### config.mk
export PLATFORM = ihp-sg13g2
export DESIGN_NAME = pt_write_responder
export DESIGN_NICKNAME = d
export VERILOG_FILES = /design/src/rtl/pt_write_responder_pkg.sv /design/src/rtl/pt_wr_fifo.sv /design/src/rtl/pt_write_responder.sv
export SDC_FILE = /design/constraint.sdc
export NUM_CORES = 1
export LEC_CHECK = 0
export ABC_AREA = 1
export BUFFER_PORTS_ARGS = -buffer_cell sg13g2_buf_1
export CORE_ASPECT_RATIO = 1.25
export CORE_MARGIN = 24
export CORE_UTILIZATION = 64
export CTS_CLUSTER_SIZE = 8
export DETAILED_ROUTE_END_ITERATION = 8
export GPL_ROUTABILITY_DRIVEN = 0
export HOLD_SLACK_MARGIN = 0.1
export PLACE_DENSITY = 0.87
export SETUP_SLACK_MARGIN = 0.1
export SLEW_MARGIN = 20
export SYNTH_ARGS = -nofsm -noshare
export SYNTH_HDL_FRONTEND = slang
export SYNTH_HIERARCHICAL = 1
export SYNTH_SLANG_ARGS = --single-unit
### constraint.sdc
create_clock -name clk -period 3.5 [get_ports clk]
set_input_delay 0.7 -clock clk [delete_from_list [all_inputs] [get_ports clk]]
set_output_delay 0.7 -clock clk [all_outputs]
set_load 0.1 [all_outputs]
### src/rtl/pt_write_responder_pkg.sv
// pt_write_responder_pkg: frame constants, ZBT widths and FIFO entry type shared by the write responder.
package pt_write_responder_pkg;
    localparam int FRAME_H_PIX = 640;
    localparam int FRAME_V_PIX = 480;
    localparam int ZBT_ADDR_W = 19;
    localparam int ZBT_DATA_W = 36;
    localparam int PIXEL_W = 18;
    localparam int ENTRY_W = ZBT_ADDR_W + PIXEL_W;

    typedef struct packed {
        logic [ZBT_ADDR_W-1:0] addr;
        logic [PIXEL_W-1:0] pixel;
    } pt_entry_t;

    function automatic logic [ZBT_ADDR_W-1:0] pix_addr(input logic [9:0] x, input logic [8:0] y, input int h);
        return ZBT_ADDR_W'(y) * ZBT_ADDR_W'(h) + ZBT_ADDR_W'(x);
    endfunction
endpackage

### src/rtl/pt_wr_fifo.sv
// pt_wr_fifo: synchronous FIFO with occupancy count; a push into a full FIFO is accepted only alongside a pop.
module pt_wr_fifo #(
    parameter int DEPTH = 8,
    parameter int W = 37,
    localparam int AW = $clog2(DEPTH),
    localparam int CW = AW + 1
) (
    input  logic          clk,
    input  logic          reset,
    input  logic          push,
    input  logic          pop,
    input  logic [W-1:0]  din,
    output logic [W-1:0]  dout,
    output logic [CW-1:0] count,
    output logic          full,
    output logic          empty
);
    logic [W-1:0] mem [DEPTH];
    logic [AW-1:0] wr_ptr, rd_ptr;
    logic push_ok, pop_ok;

    assign full = count == CW'(DEPTH);
    assign empty = count == '0;
    assign pop_ok = pop && !empty;
    assign push_ok = push && (!full || pop_ok);
    assign dout = mem[rd_ptr];

    always_ff @(posedge clk)
        if (push_ok) mem[wr_ptr] <= din;

    always_ff @(posedge clk or posedge reset)
        if (reset) begin
            wr_ptr <= '0;
            rd_ptr <= '0;
            count <= '0;
        end else begin
            if (push_ok) wr_ptr <= wr_ptr + 1'b1;
            if (pop_ok) rd_ptr <= rd_ptr + 1'b1;
            count <= count + CW'(push_ok) - CW'(pop_ok);
        end
endmodule

### src/rtl/pt_write_responder.sv
// pt_write_responder: buffers projective-transform pixel writes and replays them as pipelined ZBT SRAM writes.
module pt_write_responder
    import pt_write_responder_pkg::*;
#(
    parameter int DEPTH = 8,
    parameter int H_PIX = FRAME_H_PIX,
    parameter int V_PIX = FRAME_V_PIX,
    parameter int ZBT_WLAT = 2
) (
    input  logic                  clk,
    input  logic                  reset,
    input  logic [PIXEL_W-1:0]    pt_pixel_write,
    input  logic [9:0]            pt_x,
    input  logic [8:0]            pt_y,
    input  logic                  pt_wr,
    output logic                  ptflag,
    output logic                  mem_req,
    input  logic                  mem_grant,
    output logic                  mem_we,
    output logic [ZBT_ADDR_W-1:0] mem_addr,
    output logic [ZBT_DATA_W-1:0] mem_data,
    output logic                  mem_data_oe,
    output logic                  overflow,
    output logic                  dropped
);
    localparam int CW = $clog2(DEPTH) + 1;

    logic in_range, full, empty, push, pop;
    logic [CW-1:0] count, next_count;
    pt_entry_t entry, head;
    logic [PIXEL_W-1:0] pix_q;
    logic [PIXEL_W-1:0] dly_pix [ZBT_WLAT];
    logic [ZBT_WLAT-1:0] dly_v;

    assign in_range = int'(pt_x) < H_PIX && int'(pt_y) < V_PIX;
    assign pop = mem_grant && !empty;
    assign push = pt_wr && in_range && (!full || pop);
    assign entry = '{addr: pix_addr(pt_x, pt_y, H_PIX), pixel: pt_pixel_write};
    assign next_count = count + CW'(push) - CW'(pop);
    assign mem_req = !empty;
    assign mem_data = {{(ZBT_DATA_W-PIXEL_W){1'b0}}, dly_pix[ZBT_WLAT-1]};
    assign mem_data_oe = dly_v[ZBT_WLAT-1];

    pt_wr_fifo #(.DEPTH(DEPTH), .W(ENTRY_W)) u_fifo (
        .clk(clk),
        .reset(reset),
        .push(push),
        .pop(pop),
        .din(entry),
        .dout(head),
        .count(count),
        .full(full),
        .empty(empty)
    );

    // Data trails the address phase by ZBT_WLAT cycles through a shift line fed from the address stage.
    always_ff @(posedge clk or posedge reset)
        if (reset) begin
            ptflag <= 1'b1;
            overflow <= 1'b0;
            dropped <= 1'b0;
            mem_we <= 1'b0;
            mem_addr <= '0;
            pix_q <= '0;
            dly_v <= '0;
            for (int i = 0; i < ZBT_WLAT; i++) dly_pix[i] <= '0;
        end else begin
            ptflag <= (int'(next_count) <= DEPTH - 3);
            overflow <= overflow | (pt_wr && in_range && !push);
            dropped <= pt_wr && !in_range;
            mem_we <= pop;
            if (pop) begin
                mem_addr <= head.addr;
                pix_q <= head.pixel;
            end
            dly_v[0] <= mem_we;
            dly_pix[0] <= pix_q;
            for (int i = 1; i < ZBT_WLAT; i++) begin
                dly_v[i] <= dly_v[i-1];
                dly_pix[i] <= dly_pix[i-1];
            end
        end
endmodule
==> results of run 1 <==
area by class of cell:
type                    count  area, µm²
clock buffers              66       2798
clock inverters             1      5.443
fillers                  1842      11080
inverters                 131      716.7
multi-input cells        1082      10310
flip-flops and latches    385      18860
tie cells                 314       2279
repair buffers            262       1914
synth_stat cells (all sizes together):
cell type / n
nand3: 25
tiehi: 1
nand4: 1
mux2: 56
nor2b: 12
nor3: 6
and2: 1
o21ai: 258
xor2: 15
buf: 152
a221oi: 59
nand2: 278
inv: 131
a22oi: 41
nand2b: 33
xnor2: 21
dfrbpq: 385
tielo: 1
a21oi: 151
nor2: 125
layer usage:
layer	global-route usage, %	vias to the layer above	part of all wire, %	wire length, µm
Metal5	0	-	0.099	60
Metal2	28.40	6369	52	31540
Metal3	15.50	604	41	24990
Metal4	0.2636	11	6.5	3963
Metal1	-	6832	-	-
cell usage in the layout, fill, tap and decap left out, types with 2 or more instances in the layout:
master,Yosys,layout
nor2_2,4,4
buf_2,29,3
buf_1,79,258
dfrbpq_1,385,385
buf_16,0,57
xor2_1,15,15
nand2_1,265,265
tiehi,1,296
xnor2_1,21,21
mux2_1,56,56
nand3_1,25,25
a221oi_1,59,59
nor3_1,2,2
buf_8,10,9
tielo,1,18
nor2_1,121,121
nor2b_1,7,7
inv_2,2,2
a21oi_1,150,150
nor3_2,4,4
o21ai_1,258,258
nand2_2,13,13
inv_1,129,130
a22oi_1,41,41
nor2b_2,5,5
nand2b_1,32,32
sequential cells by signal, summed over array words and instances (netlist names):
signal / cells
mem_we: 1
dly_v: 2
overflow: 1
dropped: 1
mem_data: 18
u_fifo/mem: 296
u_fifo/rd_ptr: 3
ptflag: 1
u_fifo/wr_ptr: 3
pix_q: 18
u_fifo/count: 4
dly_pix: 18
mem_addr: 19
stage by stage:
stage	area [µm²]	worst slack (ns)	utilization, %
global route	36880	0.7570	76.90
detailed placement	34080	0.7032	71.05
global placement	34080	0.8551	71.05
floorplan	33730	1.221	-
CTS	36880	1.000	76.90
finish	36880	0.9249	76.90
power by group:
| part | switching [W] | total, W | internal, W |
|---|---|---|---|
| registers | 0.000684 | 0.00953 | 0.00885 |
| logic | 0.00312 | 0.00459 | 0.00147 |
| clock network | 0.00128 | 0.00382 | 0.00254 |
worst min path at each step:
stage / slack, ns / endpoint / depth (start not counted) / from
floorplan: 0.18 / dly_v[1]$_DFF_PP0_ / 0 / dly_v[0]$_DFF_PP0_
global placement: 0.18 / mem_data[10]$_DFF_PP0_ / 0 / dly_pix[28]$_DFF_PP0_
detailed placement: 0.18 / mem_data[14]$_DFF_PP0_ / 0 / dly_pix[32]$_DFF_PP0_
CTS: 0.18 / mem_data[11]$_DFF_PP0_ / 0 / dly_pix[29]$_DFF_PP0_
global route: 0.18 / mem_data[11]$_DFF_PP0_ / 0 / dly_pix[29]$_DFF_PP0_
finish: 0.19 / mem_data[11]$_DFF_PP0_ / 0 / dly_pix[29]$_DFF_PP0_
cell families (layout without fill, tap and decap cells):
group           Yosys count  after routing  share of synthesized area, %
compound gates          509            509                         15.95
xor+xnor                 36             36                         1.661
buf+inv                 283            460                         7.255
flops                   385            385                         59.95
mux                      56             56                         3.229
other cells               2            314                       0.04614
simple gates            481            481                         11.91
==> results_dict.tcl, run 1 <==
set metrics [dict create \
    status "finished, final reports clean" \
    drt_iter0_markers 1068 \
    vias 13816 \
    dpl.hpwl_mm 43.98 \
    setup_violations 0 \
    worst_r2r_path_depth 16 \
    fmax_mhz 388.3 \
    yosysSeqAreaShare_pct 59.95 \
    ys_warn_count 4 \
    insertion_delay_ns 0.34 \
    fanout_violations 0 \
    antenna_found_initial 0 \
    crit_end "u_fifo/mem[6][13]$_DFFE_PP_" \
    layout.cells.non_filler 2241 \
    worst_slew_pin_slew_ns 0.4459 \
    viasPerCell 6.165 \
    start_kind "input pin" \
    drtPass1Iterations 7 \
    slew_violations 0 \
    min_path_type "register to register" \
    area_growth_syn_to_layout_pct 17.21 \
    critPathMaxFanout 8 \
    htree_levels 3 \
    relSlewSlack_pct 82.22 \
    cp_slowest_cell "nor2b_1" \
    fp.dieH_um 295.9 \
    skew_ns 0.01446 \
    syn_area_um2 31460 \
    port_buffers 83 \
    antenna_cells 0 \
    wl_per_cell_um 27.02 \
    dp_cells 2174 \
    drv_cap 0 \
    r2r_end "u_fifo/mem[6][13]$_DFFE_PP_" \
    ir_drop_mv 9.768 \
    crit_buf_inv 5 \
    first_global_vias 13411 \
    worstPathArrival_ns 2.77 \
    fin_setup_tns_ns 0 \
    ant_nets 0 \
    power_w 0.01794 \
    critical_path.startpoint "pt_y[5]" \
    rr_startpoint "u_fifo/count[2]$_DFF_PP0_" \
    start_util_pct 65.61 \
    die_area_um2 72880 \
    yosysUniqueCellTypes 30 \
    die_w_um 246.3 \
    cpPeakStageDelay_ns 0.23 \
    grt_max_degree 9 \
    nWellTaps 0 \
    synth_top_area_share_pct 59.95 \
    path_class "input pin to register" \
    grt-ovfl-total 0 \
    period_share_pct 73.57 \
    clock_sinks 385 \
    whs_ns 0.1863 \
    yosys.area.top_type "dfrbpq_1" \
    ff2ff_setup_slack_ns 1.08 \
    totalWireLength_mm 60.55 \
    clockBufferDepth 3 \
    drc 0 \
    cp-end-kind "register" \
    grtUsageTotal_pct 10.70 \
    synthTopCellsByArea "dfrbpq_1 (60%), o21ai_1 (7.4%), nand2_1 (6.1%)" \
    placementRows 64 \
    core_area_um2 47960 \
    synth_seq_cells 385 \
    avgSynthCellArea_um2 17.96 \
    fin_nets 2275 \
    holdBufCountCts 0 \
    hold_viol_final 0 \
    path_depth 15 \
    cts_resized 0 \
    io_pins 102 \
    grt_first_pass_wirelength_mm 94.13 \
    cts_root_buf "buf_8" \
    power.leakage_nw 966.7 \
    pwr_density_cell_nw_per_um2 486.5 \
    numCtsBuffers 58 \
    min_period_ns 2.575 \
    cp.required_ns 3.70 \
    worstPathCellList "buf_1 > nand2_1 > nor2_1 > nor2b_1 > nand2_1 > nor2b_1 > nand2_2 > inv_2 > nand2b_2 > nor3_2 > buf_1 > buf_1 > buf_1 > nor2_1 > a21oi_1" \
    cpLargestDelayFamily "simple AND/OR/NAND/NOR gates" \
    clkSlewWorstSetupHoldPaths_ns 0.03 \
    path_common_cell "buf_1" \
    cts_tree "built" \
    netlist_instances 1752 \
    drive_gt1_share_pct 4.462 \
    postCtsSetupBuffers 0 \
    rsz0062_at_grt "false" \
]
(Power assumes the default switching activity.)
==> run 2: changes to the inputs <==
--- a/config.mk
+++ b/config.mk
@@ -5,16 +5,16 @@
 export SDC_FILE = /design/constraint.sdc
 export NUM_CORES = 1
 export LEC_CHECK = 0
-export ABC_AREA = 1
+export ABC_AREA = 0
 export BUFFER_PORTS_ARGS = -buffer_cell sg13g2_buf_1
 export CORE_ASPECT_RATIO = 1.25
 export CORE_MARGIN = 24
-export CORE_UTILIZATION = 64
+export CORE_UTILIZATION = 60
 export CTS_CLUSTER_SIZE = 8
 export DETAILED_ROUTE_END_ITERATION = 8
 export GPL_ROUTABILITY_DRIVEN = 0
 export HOLD_SLACK_MARGIN = 0.1
-export PLACE_DENSITY = 0.87
+export PLACE_DENSITY = 0.82
 export SETUP_SLACK_MARGIN = 0.1
 export SLEW_MARGIN = 20
 export SYNTH_ARGS = -nofsm -noshare
==> constraint.sdc (replaced) <==
create_clock -name clk -period 2.4 [get_ports clk]
set_input_delay 0.48 -clock clk [delete_from_list [all_inputs] [get_ports clk]]
set_output_delay 0.48 -clock clk [all_outputs]
set_load 0.1 [all_outputs]
==> run 2 against run 1 <==
Against the previous run: non-clock buffer count fell by 56; via count down 30%; critical path depth down 5; total power rose by 47%; synthesized cell count shrank 34%; critical path type is now register to register; clock skew fell by 0.0088 ns; die area grew 6.7%; area after synthesis rose by 1.4%; global-route usage is 2.2 points lower; count of clock-buffer cells in the layout unchanged.
==> results_dict.tcl, run 2 <==
set metrics [dict create \
    drv_cap 0 \
    clkSlewWorstSetupHoldPaths_ns 0.03 \
    synth_seq_cells 385 \
    cts_tree "built" \
    drc 0 \
    r2r_end "u_fifo/mem[7][10]$_DFFE_PP_" \
    avgSynthCellArea_um2 27.54 \
    dpl.hpwl_mm 36.74 \
    worst_slew_pin_slew_ns 0.4962 \
    htree_levels 3 \
    synth_compound_area_share_pct 1.342 \
    hold_end "mem_data[7]$_DFF_PP0_" \
    power_w 0.02641 \
    grt_max_degree 9 \
    ant_nets 0 \
    fp.dieH_um 305.8 \
    totalWireLength_mm 50.25 \
    clockBufferDepth 3 \
    synth_comb_area_leader "multiplexers" \
    wl_per_cell_um 31.60 \
    postCtsSetupBuffers 0 \
    synth_top_area_share_pct 59.14 \
    status "finished, final reports clean" \
    synth_mux_area_share_pct 30.06 \
    slew_violations 0 \
    hold_depth 0 \
    reg_top3 "u_fifo/mem x296, mem_addr x19" \
    syn_area_um2 31890 \
    hold_viol_final 0 \
    cts_resized 0 \
    io_pins 102 \
    period_share_pct 87.34 \
    fin_setup_tns_ns 0 \
    synthFlopType "dfrbpq_1" \
    largest_register_ff_count 296 \
    grt-ovfl-total 0 \
    design_area_um2 36970 \
    cp.required_ns 2.60 \
    ff2ff_setup_slack_ns 0.30 \
    holdBufCountCts 0 \
    first_global_vias 10619 \
    viasPerCell 6.071 \
    drive_gt1_share_pct 7.044 \
    placementRows 67 \
    post_dp_cell_area_um2 34170 \
    final_cell_mix "dfrbpq_1 (385), mux2_1 (373), tiehi (296)" \
    cts_root_buf "buf_8" \
    port_buffers 83 \
    final_util_pct 70.89 \
    yosysSeqAreaShare_pct 59.14 \
    vias 9653 \
    area_growth_syn_to_layout_pct 15.92 \
    regMostFlops "u_fifo/mem" \
    worstPathArrival_ns 2.30 \
    ys_warn_count 4 \
    antenna_found_initial 0 \
    nWellTaps 0 \
    min_path_type "register to register" \
    ir_drop_mv 9.973 \
    die_area_um2 77730 \
    post-synth-top-count-cell "dfrbpq_1" \
    synth_xor_area_share_pct 1.274 \
    grtUsageTotal_pct 8.513 \
    path_class "register to register" \
    min_period_ns 2.096 \
    insertion_delay_ns 0.33 \
    relSlewSlack_pct 80.21 \
    fanout_violations 0 \
    yosysUniqueCellTypes 36 \
    numCtsBuffers 58 \
    netlist_top_cells_count "dfrbpq_1 (385), mux2_1 (373), buf_1 (103)" \
    start_util_pct 61.16 \
    clock_sinks 385 \
    synthSimpleGateAreaFrac_pct 2.526 \
    antenna_cells 0 \
    synthTopCellsByArea "dfrbpq_1 (59%), mux2_1 (21%), mux4_1 (8.8%)" \
    setup_violations 0 \
    skew_ns 0.005640 \
    start_kind "register" \
    worst_r2r_path_depth 10 \
    pwr_density_cell_nw_per_um2 714.4 \
    grt_first_pass_wirelength_mm 78.10 \
    yosys.area.top_type "dfrbpq_1" \
    die_w_um 254.2 \
    cp-end-kind "register" \
    drtPass1Iterations 4 \
    final_common_cell "dfrbpq_1" \
    fmax_mhz 477.0 \
    hold_start "dly_pix[25]$_DFF_PP0_" \
    power.leakage_nw 1255 \
    fin_nets 1624 \
    rr_startpoint "u_fifo/count[3]$_DFF_PP0_" \
    critPathMaxFanout 7 \
    fill_cells 2004 \
    core_area_um2 52150 \
    drt_iter0_markers 440 \
    netlist_instances 1158 \
    rsz0062_at_grt "false" \
]
run 2: logic make-up after synthesis:
logic type                Yosys count
AOI/OAI and AO/OA                  43
buffers and inverters             170
DFF                               385
xor gates and xnor gates           28
and+or+nand+nor                    83
other                               2
muxes                             447
run 2: area by class of cell:
cell class / count / area [µm²] / area share, %
clock buffer: 66 / 2798 / 7.567
timing repair buffer: 206 / 1709 / 4.623
multi-input combinational: 601 / 11230 / 30.37
sequential: 385 / 18860 / 51.01
clock inverter: 1 / 5.443 / 0.01472
tie: 314 / 2279 / 6.164
inverter: 17 / 92.53 / 0.2503
run 2: where the power goes:
| group | switching, W | internal [W] | total (W) |
|---|---|---|---|
| registers | 0.00104 | 0.0129 | 0.0139 |
| clock network | 0.00182 | 0.00370 | 0.00552 |
| logic | 0.00318 | 0.00380 | 0.00698 |
| total | 0.00605 | 0.0204 | 0.0264 |
run 2: worst max path at each step:
stage                              startpoint                     endpoint  slack [ns]  cells after the start
CTS                 u_fifo/count[0]$_DFF_PP0_  u_fifo/mem[3][14]$_DFFE_PP_        0.30                     10
global route        u_fifo/count[3]$_DFF_PP0_  u_fifo/mem[7][21]$_DFFE_PP_        0.13                     10
detailed placement                    pt_y[7]  u_fifo/mem[3][31]$_DFFE_PP_        0.10                     10
global placement                      pt_y[7]  u_fifo/mem[3][14]$_DFFE_PP_        0.18                     10
floorplan                               reset        dly_pix[18]$_DFF_PP0_        0.34                      1
finish              u_fifo/count[3]$_DFF_PP0_  u_fifo/mem[7][10]$_DFFE_PP_        0.30                     10
run 2: metal layers:
metal	track usage [%]	up-vias	routed length [µm]
Metal2	22.05	4465	28260
Metal5	0	-	0
Metal1	-	5073	-
Metal3	12.96	115	21270
Metal4	0	0	710
run 2: metrics by stage:
step / std cells / hold slack [ns] / setup slack, ns
floorplan: 1470 / 0.1836 / 0.3409
global placement: 1522 / 0.1837 / 0.1840
detailed placement: 1523 / 0.1842 / 0.1023
CTS: 1590 / 0.1874 / 0.3023
global route: 1590 / 0.1922 / 0.1271
finish: 1590 / 0.1900 / 0.3038
run 2: worst max-delay path, stage by stage (launching register included):
cell	delay [ns]
dfrbpq_1	0.25
nor4_1	0.08
buf_1	0.12
nor2b_1	0.21
nand2b_1	0.14
nor2b_1	0.25
nand3_1	0.17
nor3_1	0.15
buf_2	0.20
buf_2	0.21
mux2_1	0.20
